## src/rtl/branch_resolve_unit_pkg.sv

```systemverilog
// Shared definitions for the branch resolve unit: branch-type encoding,
// RV32 control-flow opcodes and the link-register test used for call/return detection.
package branch_resolve_unit_pkg;

  typedef enum logic [1:0] {
    BR_DIRECT   = 2'b00,
    BR_CALL     = 2'b01,
    BR_RETURN   = 2'b10,
    BR_INDIRECT = 2'b11
  } br_type_e;

  localparam logic [6:0] OP_BRANCH = 7'b1100011;
  localparam logic [6:0] OP_JAL    = 7'b1101111;
  localparam logic [6:0] OP_JALR   = 7'b1100111;

  // x1 (ra) and x5 (t0) are the RISC-V link registers.
  function automatic logic is_link(input logic [4:0] r);
    return (r == 5'd1) || (r == 5'd5);
  endfunction

endpackage

```

## src/rtl/branch_resolve_unit_fifo.sv

```systemverilog
// Circular prediction queue: push at tail, pop at head, flush empties it.
// Flush wins over push/pop in the same cycle.
module bp_fifo #(
  parameter int DEPTH = 8,
  parameter int W     = 32
) (
  input  logic                     clk,
  input  logic                     resetn,
  input  logic                     push,
  input  logic                     pop,
  input  logic                     flush,
  input  logic [W-1:0]             wdata,
  output logic [W-1:0]             rdata,
  output logic [$clog2(DEPTH):0]   count
);
  localparam int AW = $clog2(DEPTH);

  logic [W-1:0]  mem [DEPTH];
  logic [AW-1:0] wr_ptr;
  logic [AW-1:0] rd_ptr;

  assign rdata = mem[rd_ptr];

  always_ff @(posedge clk) begin
    if (!resetn) begin
      wr_ptr <= '0;
      rd_ptr <= '0;
      count  <= '0;
    end else if (flush) begin
      wr_ptr <= '0;
      rd_ptr <= '0;
      count  <= '0;
    end else begin
      if (push) wr_ptr <= wr_ptr + 1'b1;
      if (pop)  rd_ptr <= rd_ptr + 1'b1;
      count <= count + {{AW{1'b0}}, push} - {{AW{1'b0}}, pop};
    end
  end

  // Storage needs no reset: occupancy tracking makes stale entries unreachable.
  always_ff @(posedge clk) begin
    if (push && !flush) mem[wr_ptr] <= wdata;
  end

endmodule

```

## src/rtl/branch_resolve_unit.sv

```systemverilog
// Matches in-order branch resolutions against queued fetch predictions and
// produces registered predictor-training pulses plus a mispredict redirect.
module branch_resolve_unit
  import branch_resolve_unit_pkg::*;
#(
  parameter int DEPTH = 8,
  parameter int BHR_W = 10
) (
  input  logic                     clk,
  input  logic                     resetn,
  input  logic                     enq_valid,
  output logic                     enq_ready,
  input  logic [31:0]              enq_pc,
  input  logic                     enq_pred_taken,
  input  logic [31:0]              enq_pred_target,
  input  logic [BHR_W-1:0]         enq_bhr,
  input  logic                     res_valid,
  input  logic [31:0]              res_pc,
  input  logic [31:0]              res_inst,
  input  logic                     res_taken,
  input  logic [31:0]              res_target,
  output logic                     redirect_valid,
  output logic [31:0]              redirect_pc,
  output logic                     bht_update_en,
  output logic                     btb_update_en,
  output logic                     tc_update_en,
  output logic [31:0]              update_pc,
  output logic [31:0]              update_BTA,
  output logic [1:0]               update_type,
  output logic [BHR_W-1:0]         update_BHR,
  output logic                     branch_en,
  output logic [$clog2(DEPTH):0]   count,
  output logic                     err_underflow,
  output logic                     err_order
);
  localparam int EW = 65 + BHR_W;
  localparam int CW = $clog2(DEPTH) + 1;

  logic [EW-1:0]    head;
  logic [31:0]      head_pc;
  logic             head_taken;
  logic [31:0]      head_target;
  logic [BHR_W-1:0] head_bhr;
  logic             has_entry;
  logic             do_pop;
  logic             do_push;
  logic             mispredict;
  logic [6:0]       op;
  logic [4:0]       rd;
  logic [4:0]       rs1;
  logic             is_valid;
  logic             is_cond;
  br_type_e         br_type;
  logic             unused_inst_bits;

  assign {head_pc, head_taken, head_target, head_bhr} = head;
  assign op  = res_inst[6:0];
  assign rd  = res_inst[11:7];
  assign rs1 = res_inst[19:15];
  assign unused_inst_bits = ^{res_inst[31:20], res_inst[14:12]};

  // Ready comes from occupancy alone, so a full queue refuses a push even while popping.
  assign enq_ready  = (count != CW'(DEPTH));
  assign has_entry  = (count != '0);
  assign do_pop     = res_valid & has_entry;
  assign mispredict = do_pop & ((res_taken != head_taken) |
                                (res_taken & head_taken & (res_target != head_target)));
  assign do_push    = enq_valid & enq_ready & ~mispredict;

  bp_fifo #(.DEPTH(DEPTH), .W(EW)) u_fifo (
    .clk    (clk),
    .resetn (resetn),
    .push   (do_push),
    .pop    (do_pop),
    .flush  (mispredict),
    .wdata  ({enq_pc, enq_pred_taken, enq_pred_target, enq_bhr}),
    .rdata  (head),
    .count  (count)
  );

  always_comb begin
    is_valid = 1'b1;
    is_cond  = 1'b0;
    br_type  = BR_DIRECT;
    case (op)
      OP_BRANCH: is_cond = 1'b1;
      OP_JAL:    if (is_link(rd)) br_type = BR_CALL;
      OP_JALR: begin
        if (is_link(rd))                        br_type = BR_CALL;
        else if ((rd == 5'd0) && is_link(rs1))  br_type = BR_RETURN;
        else                                    br_type = BR_INDIRECT;
      end
      default:   is_valid = 1'b0;
    endcase
  end

  always_ff @(posedge clk) begin
    if (!resetn) begin
      redirect_valid <= 1'b0;
      redirect_pc    <= '0;
      bht_update_en  <= 1'b0;
      btb_update_en  <= 1'b0;
      tc_update_en   <= 1'b0;
      update_pc      <= '0;
      update_BTA     <= '0;
      update_type    <= '0;
      update_BHR     <= '0;
      branch_en      <= 1'b0;
      err_underflow  <= 1'b0;
      err_order      <= 1'b0;
    end else begin
      redirect_valid <= mispredict;
      bht_update_en  <= do_pop & is_valid & is_cond;
      btb_update_en  <= do_pop & is_valid & res_taken;
      tc_update_en   <= do_pop & is_valid & (br_type == BR_INDIRECT) & res_taken;
      if (mispredict) redirect_pc <= res_taken ? res_target : res_pc + 32'd4;
      // Training fields hold between pops; only the enables pulse.
      if (do_pop) begin
        update_pc   <= res_pc;
        update_BTA  <= res_target;
        update_type <= br_type;
        update_BHR  <= head_bhr;
        branch_en   <= res_taken;
      end
      if (res_valid && !has_entry) err_underflow <= 1'b1;
      if (do_pop && ((res_pc != head_pc) || !is_valid)) err_order <= 1'b1;
    end
  end

endmodule

```

## config.mk

```make
export PLATFORM = asap7
export DESIGN_NAME = branch_resolve_unit
export DESIGN_NICKNAME = d
export VERILOG_FILES = /design/src/rtl/branch_resolve_unit_pkg.sv /design/src/rtl/branch_resolve_unit_fifo.sv /design/src/rtl/branch_resolve_unit.sv
export SDC_FILE = /design/constraint.sdc
export NUM_CORES = 1
export LEC_CHECK = 0
export ABC_CLOCK_PERIOD_IN_PS = 2650
export BUFFER_PORTS_ARGS = -buffer_cell BUFx4_ASAP7_75t_R
export CORE_UTILIZATION = 55
export CORNER = WC
export CTS_BUF_LIST = BUFx4_ASAP7_75t_R
export DETAILED_ROUTE_END_ITERATION = 8
export MAX_ROUTING_LAYER = M5
export PLACE_DENSITY = 0.76
export REMOVE_ABC_BUFFERS = 1
export SYNTH_ARGS = -nofsm -noshare
export SYNTH_HDL_FRONTEND = slang
export SYNTH_SLANG_ARGS = --single-unit
```

## constraint.sdc

```tcl
# times in ps, capacitances in fF
create_clock -name clk -period 2650 [get_ports clk]
set_clock_uncertainty 15 [all_clocks]
set_input_delay 265 -clock clk [delete_from_list [all_inputs] [get_ports clk]]
set_output_delay 265 -clock clk [all_outputs]
set_load 5 [all_outputs]
```

**After elaboration in Yosys (flattened, before gate mapping)**

Memories as Yosys holds them, arrays and structs flattened. A register that Yosys moved wholly into a read port is not among the register bits.
Cells that the tools add are included.
W data, S select, Z words.

- $add $sub $neg: 5
- Equality and inequality tests: 12
- Muxes and demuxes: 11
- Bitwise logic cells: 14
- Reductions and logical operators: 14

Operator list:

| operator | count |
|---|---|
| $ne A32 B32 Y1 | 2 |
| $add A32 B3 Y32 const B | 1 |
| $mux W32 | 1 |
| $eq A7 B7 Y1 const B | 3 |
| $and A1 B1 Y1 | 11 |
| $eq A5 B1 Y1 const B | 2 |
| $eq A5 B3 Y1 const B | 2 |
| $add A3 B1 Y3 const B | 2 |
| $mux W1 | 6 |
| $mux W3 | 2 |
| $logic_not A5 Y1 | 1 |
| $add A4 B1 Y4 | 1 |
| $logic_and A1 B1 Y1 | 4 |
| $ne A4 B4 Y1 const B | 1 |
| $pmux W2 S2 | 1 |
| $reduce_bool A4 Y1 | 1 |
| $sub A4 B1 Y4 | 1 |
| $logic_not A1 Y1 | 3 |
| $logic_or A1 B1 Y1 | 3 |
| $reduce_or A3 Y1 | 1 |
| $eq A2 B2 Y1 const B | 1 |
| $mux W2 | 1 |
| $not A1 Y1 | 2 |
| $reduce_or A2 Y1 | 1 |
| 2 further kinds | 2 |

- Flip-flop bits (word level): 125
- RAM bits: 600
- Input port bits: 176
- Output and inout port bits: 120
- Word-level logic and storage cells: 72
- Memories kept: 1

Memories:

| memory | depth | width | rd ports | clocked after memory_dff | wr ports | RTL line | source |
|---|---|---|---|---|---|---|---|
| u_fifo.mem | 8 | 75 | 1 | 1 | 1 | branch_resolve_unit_fifo.sv:18 | `logic [W-1:0] mem [DEPTH];` |

**Logic depth before layout (Yosys ltp)**

- Depth after elaboration: 9
- Depth in mapped cells: 18
- Gate-level depth less buffers: 13

**Modules after synthesis**

From an unflattened synthesis, not the netlist that was laid out.

- Cells, all modules: 4012
- Area, all modules: 507.340 um^2

Modules (own cells, without submodules):

| module | instances | cells each | area each (um^2) | seq. area each (um^2) |
|---|---|---|---|---|
| bp_fifo | 1 | 3166 | 407.555 | 178.751 |
| branch_resolve_unit | 1 | 846 | 99.786 | 33.534 |

**Worst setup path before layout**

No wires, ideal clock.

- Path type: input-to-reg
- Start point: input port res_taken
- End point: register u_fifo.count[2]
- Setup time: 30.0 ps
- Data arrival time: 852.2 ps
- Data required time: 2605.0 ps
- Slack: 1752.8 ps
- Cell stages on the path: 13
- Path buffers: 3
- Cell sequence: BUFx2 > INVx1 > OR3x1 > OR5x1 > OR4x2 > OA22x2 > BUFx12f > OR2x2 > BUFx2 > FAx1 > XNOR2x2 > XNOR2x2 > NOR2x1

- Cells in the longest elaborated chain, start to end: 8
- Elaborated cells on any way between the ends: 10
- Those cells by class: 2 x add/sub; 1 x eq/ne; 6 x bitwise; 1 x reduce/logical

Ends and longest elaborated chain:

| what | RTL line | source |
|---|---|---|
| from (decl) | branch_resolve_unit.sv:20 | `input logic res_taken,` |
| $and A1 B1 Y1 (2 in a row) | branch_resolve_unit.sv:67 | `(res_taken & head_taken & (res_target != head_target)));` |
| $or A1 B1 Y1 (*) | branch_resolve_unit.sv:66 | `assign mispredict = do_pop & ((res_taken != head_taken) \|` |
| $and A1 B1 Y1 (*) | branch_resolve_unit.sv:66 |  |
| $not A1 Y1 | branch_resolve_unit.sv:68 | `assign do_push = enq_valid & enq_ready & ~mispredict;` |
| $and A1 B1 Y1 | branch_resolve_unit.sv:68 |  |
| $add A4 B1 Y4 | branch_resolve_unit_fifo.sv:36 | `count <= count + {{AW{1'b0}}, push} - {{AW{1'b0}}, pop};` |
| $sub A4 B1 Y4 | branch_resolve_unit_fifo.sv:36 |  |
| to (signal assigned) | branch_resolve_unit_fifo.sv:36 |  |
| to (decl) | branch_resolve_unit_fifo.sv:14 | `output logic [$clog2(DEPTH):0] count` |

Every way passes the cells marked *; elsewhere a longest branch is shown, timed or not.
A chain may end at the register's enable or synchronous reset.

==> flow_metrics.py <==
metrics = {
    "floorplan": {
        "dieArea_um2": 1100,
        "io_pins": 296,
        "die_y_um": 33.1,
        "dieWidth_um": 33.1,
        "fp.coreArea_um2": 966,
        "start_util_pct": 55.2,
        "num_rows": 115,
    },
    "cells_and_area": {
        "seqCellArea_um2": 212,
        "fin_util_pct": 57.8,
        "nets": 4565,
        "multi_input_area_um2": 251,
        "insertedDiodeCount": 0,
        "design_area_um2": 558,
        "fillCellCount": 5022,
        "final_layout_size_suffix_gt1_share_pct": 37.6,
        "stdcell_count": 4761,
        "area_growth_pct": 4.58,
    },
    "sta": {
        "finalHoldViolCount": 0,
        "rsz0062_at_grt": "false",
        "slew_headroom_pct": 1.63,
        "hold_ws_ps": 61.9,
        "fin_crit_sh_pct": 57.9,
        "period_needed_ps": 1535,
        "final_max_slew_viol_count": 0,
        "setup_violations": 0,
        "fmax_mhz": 652,
        "worst_slew_pin_slew_ps": 315,
    },
    "setup_path": {
        "worst_setup_path_start_kind": "flop",
        "crit_chain": "BUFx5 -> BUFx5 -> NAND2x1 -> OA211x2 -> AOI21x1 -> AOI21x1 -> OR4x1 -> OR5x1 -> OR4x2 -> OA22x2 -> BUFx2 -> NOR2x2 -> BUFx3 -> OA21x2",
        "critPathMaxFanout": 75,
        "endpoint_kind": "flop",
        "slowest_stage": "DFFHQNx3",
        "cp_data_arrival_time_ps": 1670,
        "max_stage_delay_ps": 163,
        "critPathKind": "flop to flop",
        "cp_data_required_time_ps": 2785,
    },
    "clock_tree": {
        "postCtsSetupBuffers": 0,
        "numCtsBuffers": 132,
        "insertion_delay_ps": 185,
        "postCtsResizedCells": 0,
        "holdBufCountCts": 0,
        "root_buffer": "BUFx4",
        "cts-htree-levels": 4,
        "clkTransAtPathRegs_ps": 29,
        "cts.sink_count": 728,
        "cts_tree": "built",
        "cts_max_path_buffers": 3,
    },
    "power_and_ir_drop": {
        "p_leak_nw": 7070,
        "irDropWorstVdd_uv": 1440,
        "power-per-cell-area_nw_per_um2": 2030,
    },
    "synth": {
        "syn_area_per_cell_um2": 0.123,
        "synthTopCellsByArea": "DFFHQNx1 (40%), OA21x2 (13%), OR3x1 (10%)",
        "async_reset_ff_share_pct": 0,
        "synth_top_area_share_pct": 39.8,
        "synth_cell_type_count": 38,
        "yosys.area.top_type": "DFFHQNx1",
        "yosysSeqAreaShare_pct": 39.8,
        "netlist_area_um2": 533,
        "synth_ff_type": "DFFHQNx1",
        "synthCells": 4351,
        "yosysWarnings": 1,
        "yosysMostFrequentCell": "DFFHQNx1",
        "synth_seq_cells": 728,
        "synth_common_cells": "DFFHQNx1 (728), INVx1 (696), OA21x2 (665)",
    },
    "place": {
        "post-dp-hpwl_um": 8320,
        "place.gp.congestion": 0.648,
        "placed_area_um2": 536,
        "dp_cells": 4542,
        "portBuffers": 279,
    },
    "worst_hold_path": {
        "hp-class": "flop to flop",
    },
    "global_routing": {
        "grt_pass1_wl_um": 20600,
        "grt_use_total_pct": 19.7,
        "grt_max_degree": 98,
        "grt_overflow": 0,
        "grt_pass1_vias": 34300,
    },
    "route": {
        "drc_errors": 0,
        "vias": 39900,
        "detail_route.wl_per_cell_um": 3.01,
        "wl_um": 14300,
        "routed_via_density": 8.39,
        "final_antenna_net_count": 0,
        "first_pass_iters": 4,
        "drt_iter0_markers": 976,
    },
    "flow_run": {
        "drv_cap": 0,
    },
    "status": {
        "status": "finished, final reports clean",
    },
}
[registers in the layout (all words and copies together) (netlist names), named ones only]
signal and count:
redirect_pc 32, update_BTA 32, err_underflow 1, u_fifo.rd_ptr 3, u_fifo.count 4, err_order 1
tc_update_en 1, branch_en 1, update_BHR 10, redirect_valid 1, update_type 2, btb_update_en 1
bht_update_en 1, u_fifo.wr_ptr 3, update_pc 32, u_fifo.mem 600
[worst max-delay path: cells and delay by family, from the launching register on]
family / cells / cell delay, ps
buf+inv: 4 / 553
flops: 1 / 163
compound gates: 5 / 300
simple gates: 5 / 410
[through the flow]
step	setup WS [ps]	setup TNS, ps	power, W
after floorplan	-2030	-1170620	0.000925
after CTS	1148	0	0.00113
final	1115	0	0.00113
after global routing	1093	0	0.00116
after global placement	1166	0	0.000932
after detailed placement	1157	0	0.000935
[kinds of logic (layout without fill, tap and decap cells)]
logic type	count (synthesis)	in the layout	synth area share, %
and+or+nand+nor	1123	1123	18.7
xor gates and xnor gates	69	69	2.07
adders and majority gates	1	1	0.0383
DFF	728	728	39.8
AOI/OAI and AO/OA	1302	1302	26.3
buffers and inverters	1128	1250	13.2
[area by class of cell]
class                      instances  area share [%]
sequential                       728            38.1
tap                              288            1.51
clock buffer                     200            3.66
multi-input combinational       2495            45.0
timing repair buffer             333            6.05
inverter                         698            5.50
clock inverter                    19           0.214
[layer usage]
| metal | routed length (um) | vias to the layer above | part of all wire [%] | track usage (%) |
|---|---|---|---|---|
| M4 | 2330 | 441 | 16 | 5.88 |
| M5 | 491 | 0 | 3.4 | 3.93 |
| M2 | 4930 | 21500 | 34 | 35.5 |
| M3 | 6590 | 3431 | 46 | 29.1 |
| M1 | - | 14500 | - | - |
| M6 | 0 | 0 | 0 | - |
| M7 | 0 | - | 0 | - |
[power by group]
| part | switching [W] | internal (W) | total, W |
|---|---|---|---|
| Clock | 0.0000946 | 0.000106 | 0.000201 |
| Sequential | 0.0000459 | 0.000411 | 0.000459 |
| Combinational | 0.000224 | 0.000245 | 0.000474 |
[cells in the final DEF (no fill, tap or decap), types with 2 or more instances in the layout]
master,Yosys,final
AND5x1,12,12
DFFHQNx1,728,724
BUFx3,71,11
AND2x2,30,30
OA22x2,7,7
INVx1,696,694
OAI22x1,33,33
OR2x2,11,11
AOI22x1,2,2
NOR2x2,6,6
OR5x1,5,5
NOR3x1,3,3
AOI21x1,15,15
INVx3,1,5
OR4x1,13,13
BUFx6f,9,5
XNOR2x2,59,59
AO22x1,2,2
OAI21x1,82,82
INVx2,1,14
DFFHQNx3,0,4
NAND2x1,336,336
BUFx5,0,19
AND4x1,10,10
BUFx4,0,479
AO21x1,145,145
AO32x1,6,6
INVx4,0,3
OA21x2,665,665
OA211x2,331,331
AOI211x1,12,12
BUFx2,314,19
XOR2x2,10,10
NOR2x1,36,36
OR3x1,630,630
AND3x1,30,30
[path summary, 6_finish.rpt]
check,start,endpoint,slack [ps],cells past startpoint
max reg2reg,flop,u_fifo.mem[1][6],1115,14
min,redirect_pc[21],redirect_pc[21],62,1
min reg2reg,redirect_pc[21],redirect_pc[21],62,1
max,flop,u_fifo.mem[1][6],1115,14
Power figures use the tool's default switching activity.
